## src/rtl/mpmc11_pkg.sv

```systemverilog
// mpmc11_pkg
// Shared types and constants for the MPMC11 port-side read request logic.
//   rdreq_state_t : read-request FSM state encoding (IDLE, REQ, WAIT_LOW, ERR)
//   MPMC11_PORTW  : width of the port-number field driven to the controller
package mpmc11_pkg;

    localparam int MPMC11_PORTW = 4;

    typedef enum logic [1:0] {
        IDLE     = 2'd0,
        REQ      = 2'd1,
        WAIT_LOW = 2'd2,
        ERR      = 2'd3
    } rdreq_state_t;

endpackage

```

## src/rtl/mpmc11_port_rdreq_if.sv

```systemverilog
// mpmc11_port_rdreq_if
// Bundles the client-side request, the controller-side request/ack handshake
// and the completion status of one MPMC11 read port.
//   cpu_req, cpu_adr[31:0] : client read request and address
//   req_o, adr_o[31:0]     : request level and held address to the controller
//   port_o[3:0]            : port number accompanying the request
//   ack_i                  : ack level from the memory-clock domain (async)
//   done_o, err_o          : completion / timeout pulses
//   busy_o                 : port is handling a request
// Modports: slave = the request block, master = the client/controller side.
interface mpmc11_port_rdreq_if;
    import mpmc11_pkg::*;

    logic                    cpu_req;
    logic [31:0]             cpu_adr;
    logic                    req_o;
    logic [31:0]             adr_o;
    logic [MPMC11_PORTW-1:0] port_o;
    logic                    ack_i;
    logic                    done_o;
    logic                    err_o;
    logic                    busy_o;

    modport slave (
        input  cpu_req, cpu_adr, ack_i,
        output req_o, adr_o, port_o, done_o, err_o, busy_o
    );

    modport master (
        output cpu_req, cpu_adr, ack_i,
        input  req_o, adr_o, port_o, done_o, err_o, busy_o
    );

endinterface

```

## src/rtl/mpmc11_sync2.sv

```systemverilog
// mpmc11_sync2
// Generic two-flop synchronizer for bringing level signals into the clk domain.
//   rst : synchronous active-high reset (both stages cleared)
//   clk : destination clock
//   d   : asynchronous input, WIDTH bits
//   q   : synchronized output, WIDTH bits, two clk cycles behind d
module mpmc11_sync2 #(
    parameter int WIDTH = 1
) (
    input  logic             rst,
    input  logic             clk,
    input  logic [WIDTH-1:0] d,
    output logic [WIDTH-1:0] q
);

    logic [WIDTH-1:0] meta_d, meta_q;
    logic [WIDTH-1:0] sync_d, sync_q;

    always_comb begin
        meta_d = d;
        sync_d = meta_q;
    end

    always_ff @(posedge clk) begin
        if (rst) begin
            meta_q <= '0;
            sync_q <= '0;
        end else begin
            meta_q <= meta_d;
            sync_q <= sync_d;
        end
    end

    assign q = sync_q;

endmodule

```

## src/rtl/mpmc11_port_rdreq.sv

```systemverilog
// mpmc11_port_rdreq
// Port-side read request block: captures a client read, holds req_o/adr_o
// toward the memory controller until the (synchronized) ack rises, then
// pulses done_o and waits for the ack level to drop before accepting more.
//   rst, clk : synchronous active-high reset, single clock
//   bus      : mpmc11_port_rdreq_if.slave (cpu_req/cpu_adr in, req_o/adr_o/
//              port_o/done_o/err_o/busy_o out, ack_i async in)
// Parameters: PORT_NUM (driven on port_o), TIMEOUT (ack wait limit, cycles).
// Build option: define MPMC11_RDREQ_TIMEOUT_EN to build the timeout counter
// and ERR path; without it err_o is 0 and REQ waits indefinitely.
module mpmc11_port_rdreq
    import mpmc11_pkg::*;
#(
    parameter logic [MPMC11_PORTW-1:0] PORT_NUM = 4'd0,
    parameter int                      TIMEOUT  = 1023
) (
    input logic                 rst,
    input logic                 clk,
    mpmc11_port_rdreq_if.slave  bus
);

    localparam logic [1:0] ST_IDLE     = 2'(IDLE);
    localparam logic [1:0] ST_REQ      = 2'(REQ);
    localparam logic [1:0] ST_WAIT_LOW = 2'(WAIT_LOW);
    localparam logic [1:0] ST_ERR      = 2'(ERR);

    logic        acks;
    logic        ack_rise;
    logic        ack_dly_d, ack_dly_q;
    logic [1:0]  state_d, state_q;
    logic        req_d, req_q;
    logic [31:0] adr_d, adr_q;
    logic        done_d, done_q;

    mpmc11_sync2 #(.WIDTH(1)) u_ack_sync (
        .rst (rst),
        .clk (clk),
        .d   (bus.ack_i),
        .q   (acks)
    );

    assign ack_rise = acks & ~ack_dly_q;

`ifdef MPMC11_RDREQ_TIMEOUT_EN
    localparam int             CNT_W   = $clog2(TIMEOUT + 1);
    localparam logic [CNT_W-1:0] CNT_MAX = CNT_W'(TIMEOUT);

    logic [CNT_W-1:0] cnt_d, cnt_q;
    logic             err_d, err_q;
`endif

    always_comb begin
        state_d   = state_q;
        req_d     = req_q;
        adr_d     = adr_q;
        done_d    = 1'b0;
        ack_dly_d = acks;
`ifdef MPMC11_RDREQ_TIMEOUT_EN
        cnt_d     = cnt_q;
        err_d     = 1'b0;
`endif
        case (state_q)
            ST_IDLE: begin
                // A still-high ack belongs to an earlier transaction; hold off
                // until it drops so it cannot complete the new request.
                if (bus.cpu_req && !acks) begin
                    adr_d   = bus.cpu_adr;
                    req_d   = 1'b1;
                    state_d = ST_REQ;
`ifdef MPMC11_RDREQ_TIMEOUT_EN
                    cnt_d   = '0;
`endif
                end
            end
            ST_REQ: begin
                // Ack is checked first so it wins a tie with the timeout.
                if (ack_rise) begin
                    req_d   = 1'b0;
                    done_d  = 1'b1;
                    state_d = ST_WAIT_LOW;
                end
`ifdef MPMC11_RDREQ_TIMEOUT_EN
                else if (cnt_q == CNT_MAX) begin
                    req_d   = 1'b0;
                    err_d   = 1'b1;
                    state_d = ST_ERR;
                end else begin
                    // Below CNT_MAX here, so the increment cannot wrap.
                    cnt_d = cnt_q + 1'b1;
                end
`endif
            end
            ST_ERR: begin
                // Park in WAIT_LOW so a late ack is swallowed silently.
                state_d = ST_WAIT_LOW;
            end
            ST_WAIT_LOW: begin
                if (!acks) begin
                    state_d = ST_IDLE;
                end
            end
            default: begin
                state_d = ST_IDLE;
            end
        endcase
    end

    always_ff @(posedge clk) begin
        if (rst) begin
            state_q   <= ST_IDLE;
            req_q     <= 1'b0;
            adr_q     <= '0;
            done_q    <= 1'b0;
            ack_dly_q <= 1'b0;
`ifdef MPMC11_RDREQ_TIMEOUT_EN
            cnt_q     <= '0;
            err_q     <= 1'b0;
`endif
        end else begin
            state_q   <= state_d;
            req_q     <= req_d;
            adr_q     <= adr_d;
            done_q    <= done_d;
            ack_dly_q <= ack_dly_d;
`ifdef MPMC11_RDREQ_TIMEOUT_EN
            cnt_q     <= cnt_d;
            err_q     <= err_d;
`endif
        end
    end

    assign bus.req_o  = req_q;
    assign bus.adr_o  = adr_q;
    assign bus.port_o = PORT_NUM;
    assign bus.done_o = done_q;
    assign bus.busy_o = (state_q != ST_IDLE);
`ifdef MPMC11_RDREQ_TIMEOUT_EN
    assign bus.err_o  = err_q;
`else
    assign bus.err_o  = 1'b0;
`endif

endmodule

```

## src/flat_wrapper.sv

```systemverilog
// flat-port wrapper written by rule: the top's interface ports become plain ports
module mpmc11_port_rdreq_flat import mpmc11_pkg::*;
#(
    parameter logic [MPMC11_PORTW-1:0] PORT_NUM = 4'd0,
    parameter int                      TIMEOUT  = 1023
)
  (rst, clk, bus_cpu_req, bus_cpu_adr, bus_ack_i, bus_req_o, bus_adr_o, bus_port_o, bus_done_o, bus_err_o, bus_busy_o);
  mpmc11_port_rdreq_if bus_i ();
  input logic rst;
  input logic clk;
  input wire logic [$bits(bus_i.cpu_req)-1:0] bus_cpu_req;
  input wire logic [$bits(bus_i.cpu_adr)-1:0] bus_cpu_adr;
  input wire logic [$bits(bus_i.ack_i)-1:0] bus_ack_i;
  output wire logic [$bits(bus_i.req_o)-1:0] bus_req_o;
  output wire logic [$bits(bus_i.adr_o)-1:0] bus_adr_o;
  output wire logic [$bits(bus_i.port_o)-1:0] bus_port_o;
  output wire logic [$bits(bus_i.done_o)-1:0] bus_done_o;
  output wire logic [$bits(bus_i.err_o)-1:0] bus_err_o;
  output wire logic [$bits(bus_i.busy_o)-1:0] bus_busy_o;
  assign bus_i.cpu_req = bus_cpu_req;
  assign bus_i.cpu_adr = bus_cpu_adr;
  assign bus_i.ack_i = bus_ack_i;
  assign bus_req_o = bus_i.req_o;
  assign bus_adr_o = bus_i.adr_o;
  assign bus_port_o = bus_i.port_o;
  assign bus_done_o = bus_i.done_o;
  assign bus_err_o = bus_i.err_o;
  assign bus_busy_o = bus_i.busy_o;
  mpmc11_port_rdreq #(.PORT_NUM(PORT_NUM), .TIMEOUT(TIMEOUT)) u_core (.rst(rst), .clk(clk), .bus(bus_i));
endmodule
```

## config.mk

```make
export PLATFORM = asap7
export DESIGN_NAME = mpmc11_port_rdreq_flat
export DESIGN_NICKNAME = d
export VERILOG_FILES = /design/src/rtl/mpmc11_pkg.sv /design/src/rtl/mpmc11_port_rdreq_if.sv /design/src/rtl/mpmc11_sync2.sv /design/src/rtl/mpmc11_port_rdreq.sv /design/src/flat_wrapper.sv
export SDC_FILE = /design/constraint.sdc
export NUM_CORES = 1
export LEC_CHECK = 0
export BUFFER_PORTS_ARGS = -buffer_cell BUFx4_ASAP7_75t_R
export CORE_ASPECT_RATIO = 0.75
export CORE_MARGIN = 1
export CORE_UTILIZATION = 23
export CORNER = BC
export DETAILED_ROUTE_END_ITERATION = 10
export SLEW_MARGIN = 10
export SYNTH_ARGS = -nofsm -noshare
export SYNTH_HDL_FRONTEND = slang
export SYNTH_HIERARCHICAL = 1
export SYNTH_MINIMUM_KEEP_SIZE = 0
export SYNTH_SLANG_ARGS = --single-unit
```

## constraint.sdc

```tcl
# times in ps, capacitances in fF
create_clock -name clk -period 200 [get_ports clk]
set_clock_uncertainty 15 [all_clocks]
set_input_delay 30 -clock clk [delete_from_list [all_inputs] [get_ports clk]]
set_output_delay 30 -clock clk [all_outputs]
set_load 5 [all_outputs]
```

==> summary.txt, run 1 <==
Timing
  – FMAX: 5190 MHz
  – Total negative setup slack: 0 ps
  – Final period utilization: 96.4%
  – Final setup violation count: 0
  – RSZ-0062 raised after global routing: false
  – Slew @ Worst Pin: 83.1 ps
  – Fin crit period: 193 ps
  – Pins Over Slew Limit: 0
  – Final hold viol count: 0
  – Slew margin rel.: 74.0%

Global routing
  – Largest net degree at the start of global routing: 38
  – M3 Track Usage GR: 7.91%
  – First-pass GRT wire length: 892 um
  – M4 Usage GRT: under 10%
  – GRT Overall Usage: 4.65%
  – M2 GRT Util: between 10% and 20%
  – Overflow after GRT: 0
  – Number of global-route vias before repair: between 1,500 and 2,000
  – Busiest grt layer: M2

Setup path
  – Crit path launch type: register
  – Nature of the critical path endpoint: primary output
  – Reg2reg setup slack: 33 ps
  – Worst Path Max Fanout: 19
  – Crit Path Category: register to primary output
  – CP arrival: 148 ps
  – WP data required: 155 ps

Pwr
  – Sw Ratio: approximately 28%
  – Clock Power Share: 25.9%
  – Int Power: 516 uW
  – Leak Pwr: 0.0208 uW
  – Seq pwr share: between 40% and 50%
  – PwrDens: roughly 22,000 nW/um^2
  – Peak supply drop: 0.00350 V
  – Comb power frac: 28.1%
  – P_sw: 204 uW

Drt
  – Antenna viol nets, final: 0
  – Post-Route WL: 572 um
  – Via count: 1,860
  – Initial DRC count: 45
  – Via/cell ratio: 5.78
  – DRC viols: 0
  – Drt first pass iters: 4
  – WL per Instance: 1.78 um

Logic synthesis
  – Adder-cell area share of the yosys netlist: 0%
  – Ranking of synthesized cells by area: DFFHQNx1, OA211x2, OR4x1
  – Yosys reg bits: 39
  – Main combinational cell family by area after synthesis: simple AND/OR/NAND/NOR gates
  – Sequential share of the synthesized area: approximately 47%
  – Xor-xnor portion of the synthesized cell area: 0%
  – Compound-Gate Fraction of Synth Area: a little under a fifth
  – Avg Cell Area, Syn: ~0.13 um^2
  – Largest area contributor in the netlist: DFFHQNx1
  – Yosys warning count: 34
  – Unique cell type count in the Yosys netlist: 23
  – Cell area after synthesis: 24.0 um^2
  – Simple-gate portion of the synthesized area: 18.5%
  – Synth top area share: 47.4%
  – Cells after Synth: 184

Layout
  – Most frequent cells in the layout: BUFx4, INVx1, DFFHQNx1
  – Cell area after layout: 33.3 um^2
  – Area Overhead vs Synth: 38.5%
  – NumNets Final: 293
  – N_diodes: 0
  – Share of cells above drive strength 1: 53.1%
  – Commonest non-fill, non-tap cell in the layout: BUFx4
  – Fin cells: 322

Clocking
  – Total CTS buffers: 5
  – Clk sinks: 39
  – Worst-Skew Late Latency: 41 ps
  – CTS Buffer Depth: 2
  – Root Driver: BUFx4
  – CTS tree: built
  – Clock slew at reported path FFs: 18 ps
  – # H-tree levels: 2

Place
  – Post-DP Area: 31.9 um^2
  – Post-DP HPWL: 399 um
  – Number of port buffers: 70
  – RePlAce Congestion: ~0.53
  – Placed Instances: 308

Floorplan
  – Site row count: 32
  – Core area: 102 um^2
  – I/O Pins: 76
  – Height of the die: around 11 um
  – Initial Util: 23.6%
  – Die area: 150 um^2
  – Die Width: 13.8 um

Status
  – Status: completed

Job
  – # Max-Cap Violations: 0

Min path
  – Min-delay worst type: input pin to register
flip-flops by register name, indices dropped and copies added (netlist names):
register	count
u_core/state_q	2
u_core/u_ack_sync/meta_q	1
u_core/bus.req_o	1
u_core/bus.done_o	1
u_core/bus.adr_o	32
u_core/ack_dly_q	1
u_core/u_ack_sync/q	1
per-stage QoR:
step	power (uW)	hold slack [ps]	worst slack [ps]	util [%]
6_report	721	1.59	7.15	32.7
5_1_grt	743	0.0509	1.83	32.7
4_1_cts	727	0.625	1.10	32.7
3_5_place_dp	542	18.4	25.3	31.4
3_3_place_gp	541	18.3	27.0	31.4
2_1_floorplan	474	10.2	36.6	-
layer usage:
layer	routed length [um]	up-vias
M7	0	-
M6	0	0
M5	38	0
M4	55	50
M3	235	122
M2	243	918
M1	-	770
synthesized netlist by cell type, drive strengths merged:
| master | n |
|---|---|
| AND3 | 5 |
| OA21 | 2 |
| AND2 | 2 |
| NAND2 | 1 |
| BUF | 21 |
| AND4 | 1 |
| AO21 | 1 |
| OR4 | 31 |
| TIELO | 1 |
| NOR2 | 1 |
| INV | 42 |
| OA211 | 32 |
| OAI21 | 2 |
| OR5 | 1 |
| DFFHQN | 39 |
| AOI21 | 1 |
| OR2 | 1 |
area by class of cell:
class                      instances  area, um^2
fill                             483        68.5
sequential                        39        11.4
multi-input combinational         81        8.81
timing repair buffer              83        8.28
inverter                          42        1.87
tap                               64        1.87
clock buffer                       8       0.816
tie                                5       0.219
power groups by stage:
stage | Sequential (uW) | Clock (uW) | Combinational, uW
after detailed placement | 342 | 0 | 199
final | 332 | 186 | 202
after global placement | 343 | 0 | 199
after CTS | 332 | 191 | 204
after floorplan | 342 | 0 | 132
after global routing | 332 | 200 | 210
worst paths after layout:
path / start / endpoint / depth (start not counted)
max: u_core/state_q[1]$_SDFFE_PP0P_ / bus_busy_o / 3
min: bus_ack_i / u_core/u_ack_sync/meta_q$_SDFF_PP0_ / 3
max reg2reg: u_core/state_q[1]$_SDFFE_PP0P_ / u_core/bus.adr_o[19]$_SDFFE_PP0P_ / 4
min reg2reg: u_core/u_ack_sync/meta_q$_SDFF_PP0_ / u_core/u_ack_sync/q$_SDFF_PP0_ / 1
critical path: stages (launching register included):
cell and delay [ps]:
DFFHQNx2 48, NAND2x2 14, BUFx6f 19, BUFx4 25
cells by family (layout without fill, tap and decap cells):
kind of cell / after synthesis / in the layout
flip-flops: 39 / 39
buffers and inverters: 63 / 133
AO/OA/AOI/OAI: 38 / 38
other: 1 / 5
AND/OR/NAND/NOR: 43 / 43
what timing repair did:
action                                 CTS  global route
setup buffers                            2             0
setup endpoints to repair                1             1
hold buffers                             4             0
endpoints found under the hold margin    3             0
gates resized for setup                  3             1
Note: power is estimated with default switching activity, not from simulation.
==> inputs of run 2 (changes only) <==
--- a/constraint.sdc
+++ b/constraint.sdc
@@ -4,3 +4,3 @@
 set_input_delay 30 -clock clk [delete_from_list [all_inputs] [get_ports clk]]
 set_output_delay 30 -clock clk [all_outputs]
-set_load 5 [all_outputs]
+set_load 10 [all_outputs]
==> summary.txt, run 2 (synthesis results as in run 1) <==
Floorplan
  – Site row count: 32 (unchanged)
  – Die Width: 13.8 um (unchanged)
  – I/O Pins: 76 (unchanged)
  – Initial Util: 23.6% (unchanged)
  – Height of the die: 10.8 um (unchanged)
  – Die area: 150 um^2 (unchanged)
  – Core area: 102 um^2 (unchanged)

Pwr
  – Leak Pwr: 0.0209 uW (+0.44%)
  – Sw Ratio: 31.9% (+3.6 points)
  – P_sw: 250 uW (+22%)
  – Peak supply drop: 0.00440 V (+26%)
  – Comb power frac: 31.6% (+3.5 points)
  – Clock Power Share: 25.9% (about the same)
  – Seq pwr share: 42.4% (-3.6 points)
  – Int Power: 533 uW (+3.1%)
  – PwrDens: 23,500 nW/um^2 (+8.6%)

Global routing
  – GRT Overall Usage: 4.59% (-0.058 points)
  – Number of global-route vias before repair: 1,850 (+0.11%)
  – Overflow after GRT: 0 (unchanged)
  – Largest net degree at the start of global routing: 38 (unchanged)
  – First-pass GRT wire length: 889 um (-0.34%)

Drt
  – Antenna viol nets, final: 0 (unchanged)
  – Initial DRC count: 68 (+51%)
  – WL per Instance: 1.75 um (-1.5%)
  – DRC viols: 0 (unchanged)
  – Via/cell ratio: 5.89 (+1.9%)
  – Via count: 1,884 (+1.3%)
  – Post-Route WL: 560 um (-2.1%)
  – Drt first pass iters: 2 (-2)

Place
  – RePlAce Congestion: 0.518 (-2.4%)
  – Post-DP HPWL: 396 um (-0.83%)
  – Placed Instances: 306 (-0.65%)
  – Number of port buffers: 70 (unchanged)

Clocking
  – CTS tree: built
  – Worst-Skew Late Latency: 41 ps (about the same)
  – Clock slew at reported path FFs: 17 ps (about the same)
  – # H-tree levels: 2 (unchanged)
  – Total CTS buffers: 5 (unchanged)
  – CTS Buffer Depth: 2 (unchanged)
  – Clk sinks: 39 (unchanged)
  – Root Driver: BUFx4

Layout
  – Area Overhead vs Synth: 38.5% (unchanged)
  – N_diodes: 0 (unchanged)
  – Filler cells: 497 (+2.9%)
  – Max reg flops: 32 (unchanged)
  – NumNets Final: 291 (-0.68%)
  – Most frequent cells in the layout: BUFx4, INVx1, DFFHQNx1
  – Commonest non-fill, non-tap cell in the layout: BUFx4
  – Fin cells: 320 (-0.62%)
  – Share of cells above drive strength 1: 52.7% (-0.37 points)
  – Post-layout util: 32.7% (unchanged)

Timing
  – Slew margin rel.: 72.5% (-1.6 points)
  – Fin crit period: 191 ps (-2.04 ps)
  – Slew @ Worst Pin: 88.1 ps (+5.02 ps)
  – RSZ-0062 raised after global routing: false
  – Final setup violation count: 0 (unchanged)
  – Hold_ws: 2.01 ps (+0.421 ps)
  – Total negative setup slack: 0 ps (unchanged)
  – FMAX: 5240 MHz (+1.1%)
  – Pins Over Slew Limit: 0 (unchanged)
  – Final hold viol count: 0 (unchanged)
  – Final period utilization: 95.4% (-1.0 points)

Job
  – # Max-Cap Violations: 0 (unchanged)

Setup path
  – Crit path launch type: register
  – Worst Path Max Fanout: 33 (+14)
  – WP data required: 155 ps (about the same)
  – Crit Path Category: register to primary output
  – Nature of the critical path endpoint: primary output
  – CP arrival: 146 ps (-2 ps)

Min path
  – Min-delay worst type: input pin to register

Status
  – Status: completed
[run 2: cell types whose count changed in the layout (fill, tap and decap cells not counted)]
cell,previous run,this run
BUFx3,8,5
BUFx4f,2,0
BUFx6f,1,3
BUFx12,0,1
BUFx2,5,6
BUFx4,75,74
[run 2: metal layers]
| layer | track usage (%) | routed length (um) | up-vias |
|---|---|---|---|
| M1 | - | - | 766 |
| M2 | 10.2 | 243 | 960 |
| M3 | 7.68 | 225 | 113 |
| M4 | 2.65 | 56 | 45 |
| M5 | 2.29 | 34 | 0 |
| M6 | 0 | 0 | 0 |
| M7 | 0 | 0 | - |
[run 2: power by group through the flow]
stage	clock network, uW	logic (uW)	registers (uW)
after floorplan	0	178	342
after global placement	0	244	343
after detailed placement	0	244	343
after CTS	209	248	332
after global routing	217	255	333
final	203	247	332
[run 2: through the flow]
stage	worst slack, ps	area (um^2)	total power, uW
floorplan	33.8	24.2	520
global placement	28.7	31.8	587
detailed placement	27.9	31.8	587
CTS	3.43	33.2	789
global route	1.16	33.3	805
finish	9.18	33.3	783
[run 2: area by class of cell]
class	instances	area, um^2	area share (%)
Tie cell	5	0.219	0.658
Timing Repair Buffer	81	8.21	24.7
Sequential cell	39	11.4	34.3
Multi-Input combinational cell	81	8.81	26.5
Inverter	42	1.87	5.61
Clock buffer	8	0.889	2.67
Tap cell	64	1.87	5.61
[run 2: worst paths after layout]
| kind | cells after the start | endpoint | slack (ps) | from |
|---|---|---|---|---|
| hold / removal | 3 | u_core/u_ack_sync/meta_q$_SDFF_PP0_ | 2 | bus_ack_i |
| hold reg to reg | 1 | u_core/u_ack_sync/q$_SDFF_PP0_ | 18 | u_core/u_ack_sync/meta_q$_SDFF_PP0_ |
| setup / recovery | 3 | bus_busy_o | 9 | u_core/state_q[1]$_SDFFE_PP0P_ |
| setup reg to reg | 4 | u_core/bus.adr_o[26]$_SDFFE_PP0P_ | 34 | u_core/state_q[1]$_SDFFE_PP0P_ |
[run 2: what timing repair did]
action,in CTS,in global routing
hold endpoints to repair,3,1
pin swaps,0,0
setup buffers,2,0
endpoints found under the setup margin,1,1
resized for setup,3,1
hold buffers,3,1
[run 2: worst max-delay path, stage by stage, from the launching register on]
cell and delay [ps]:
DFFHQNx2 47, NAND2x2 12, BUFx6f 20, BUFx6f 21
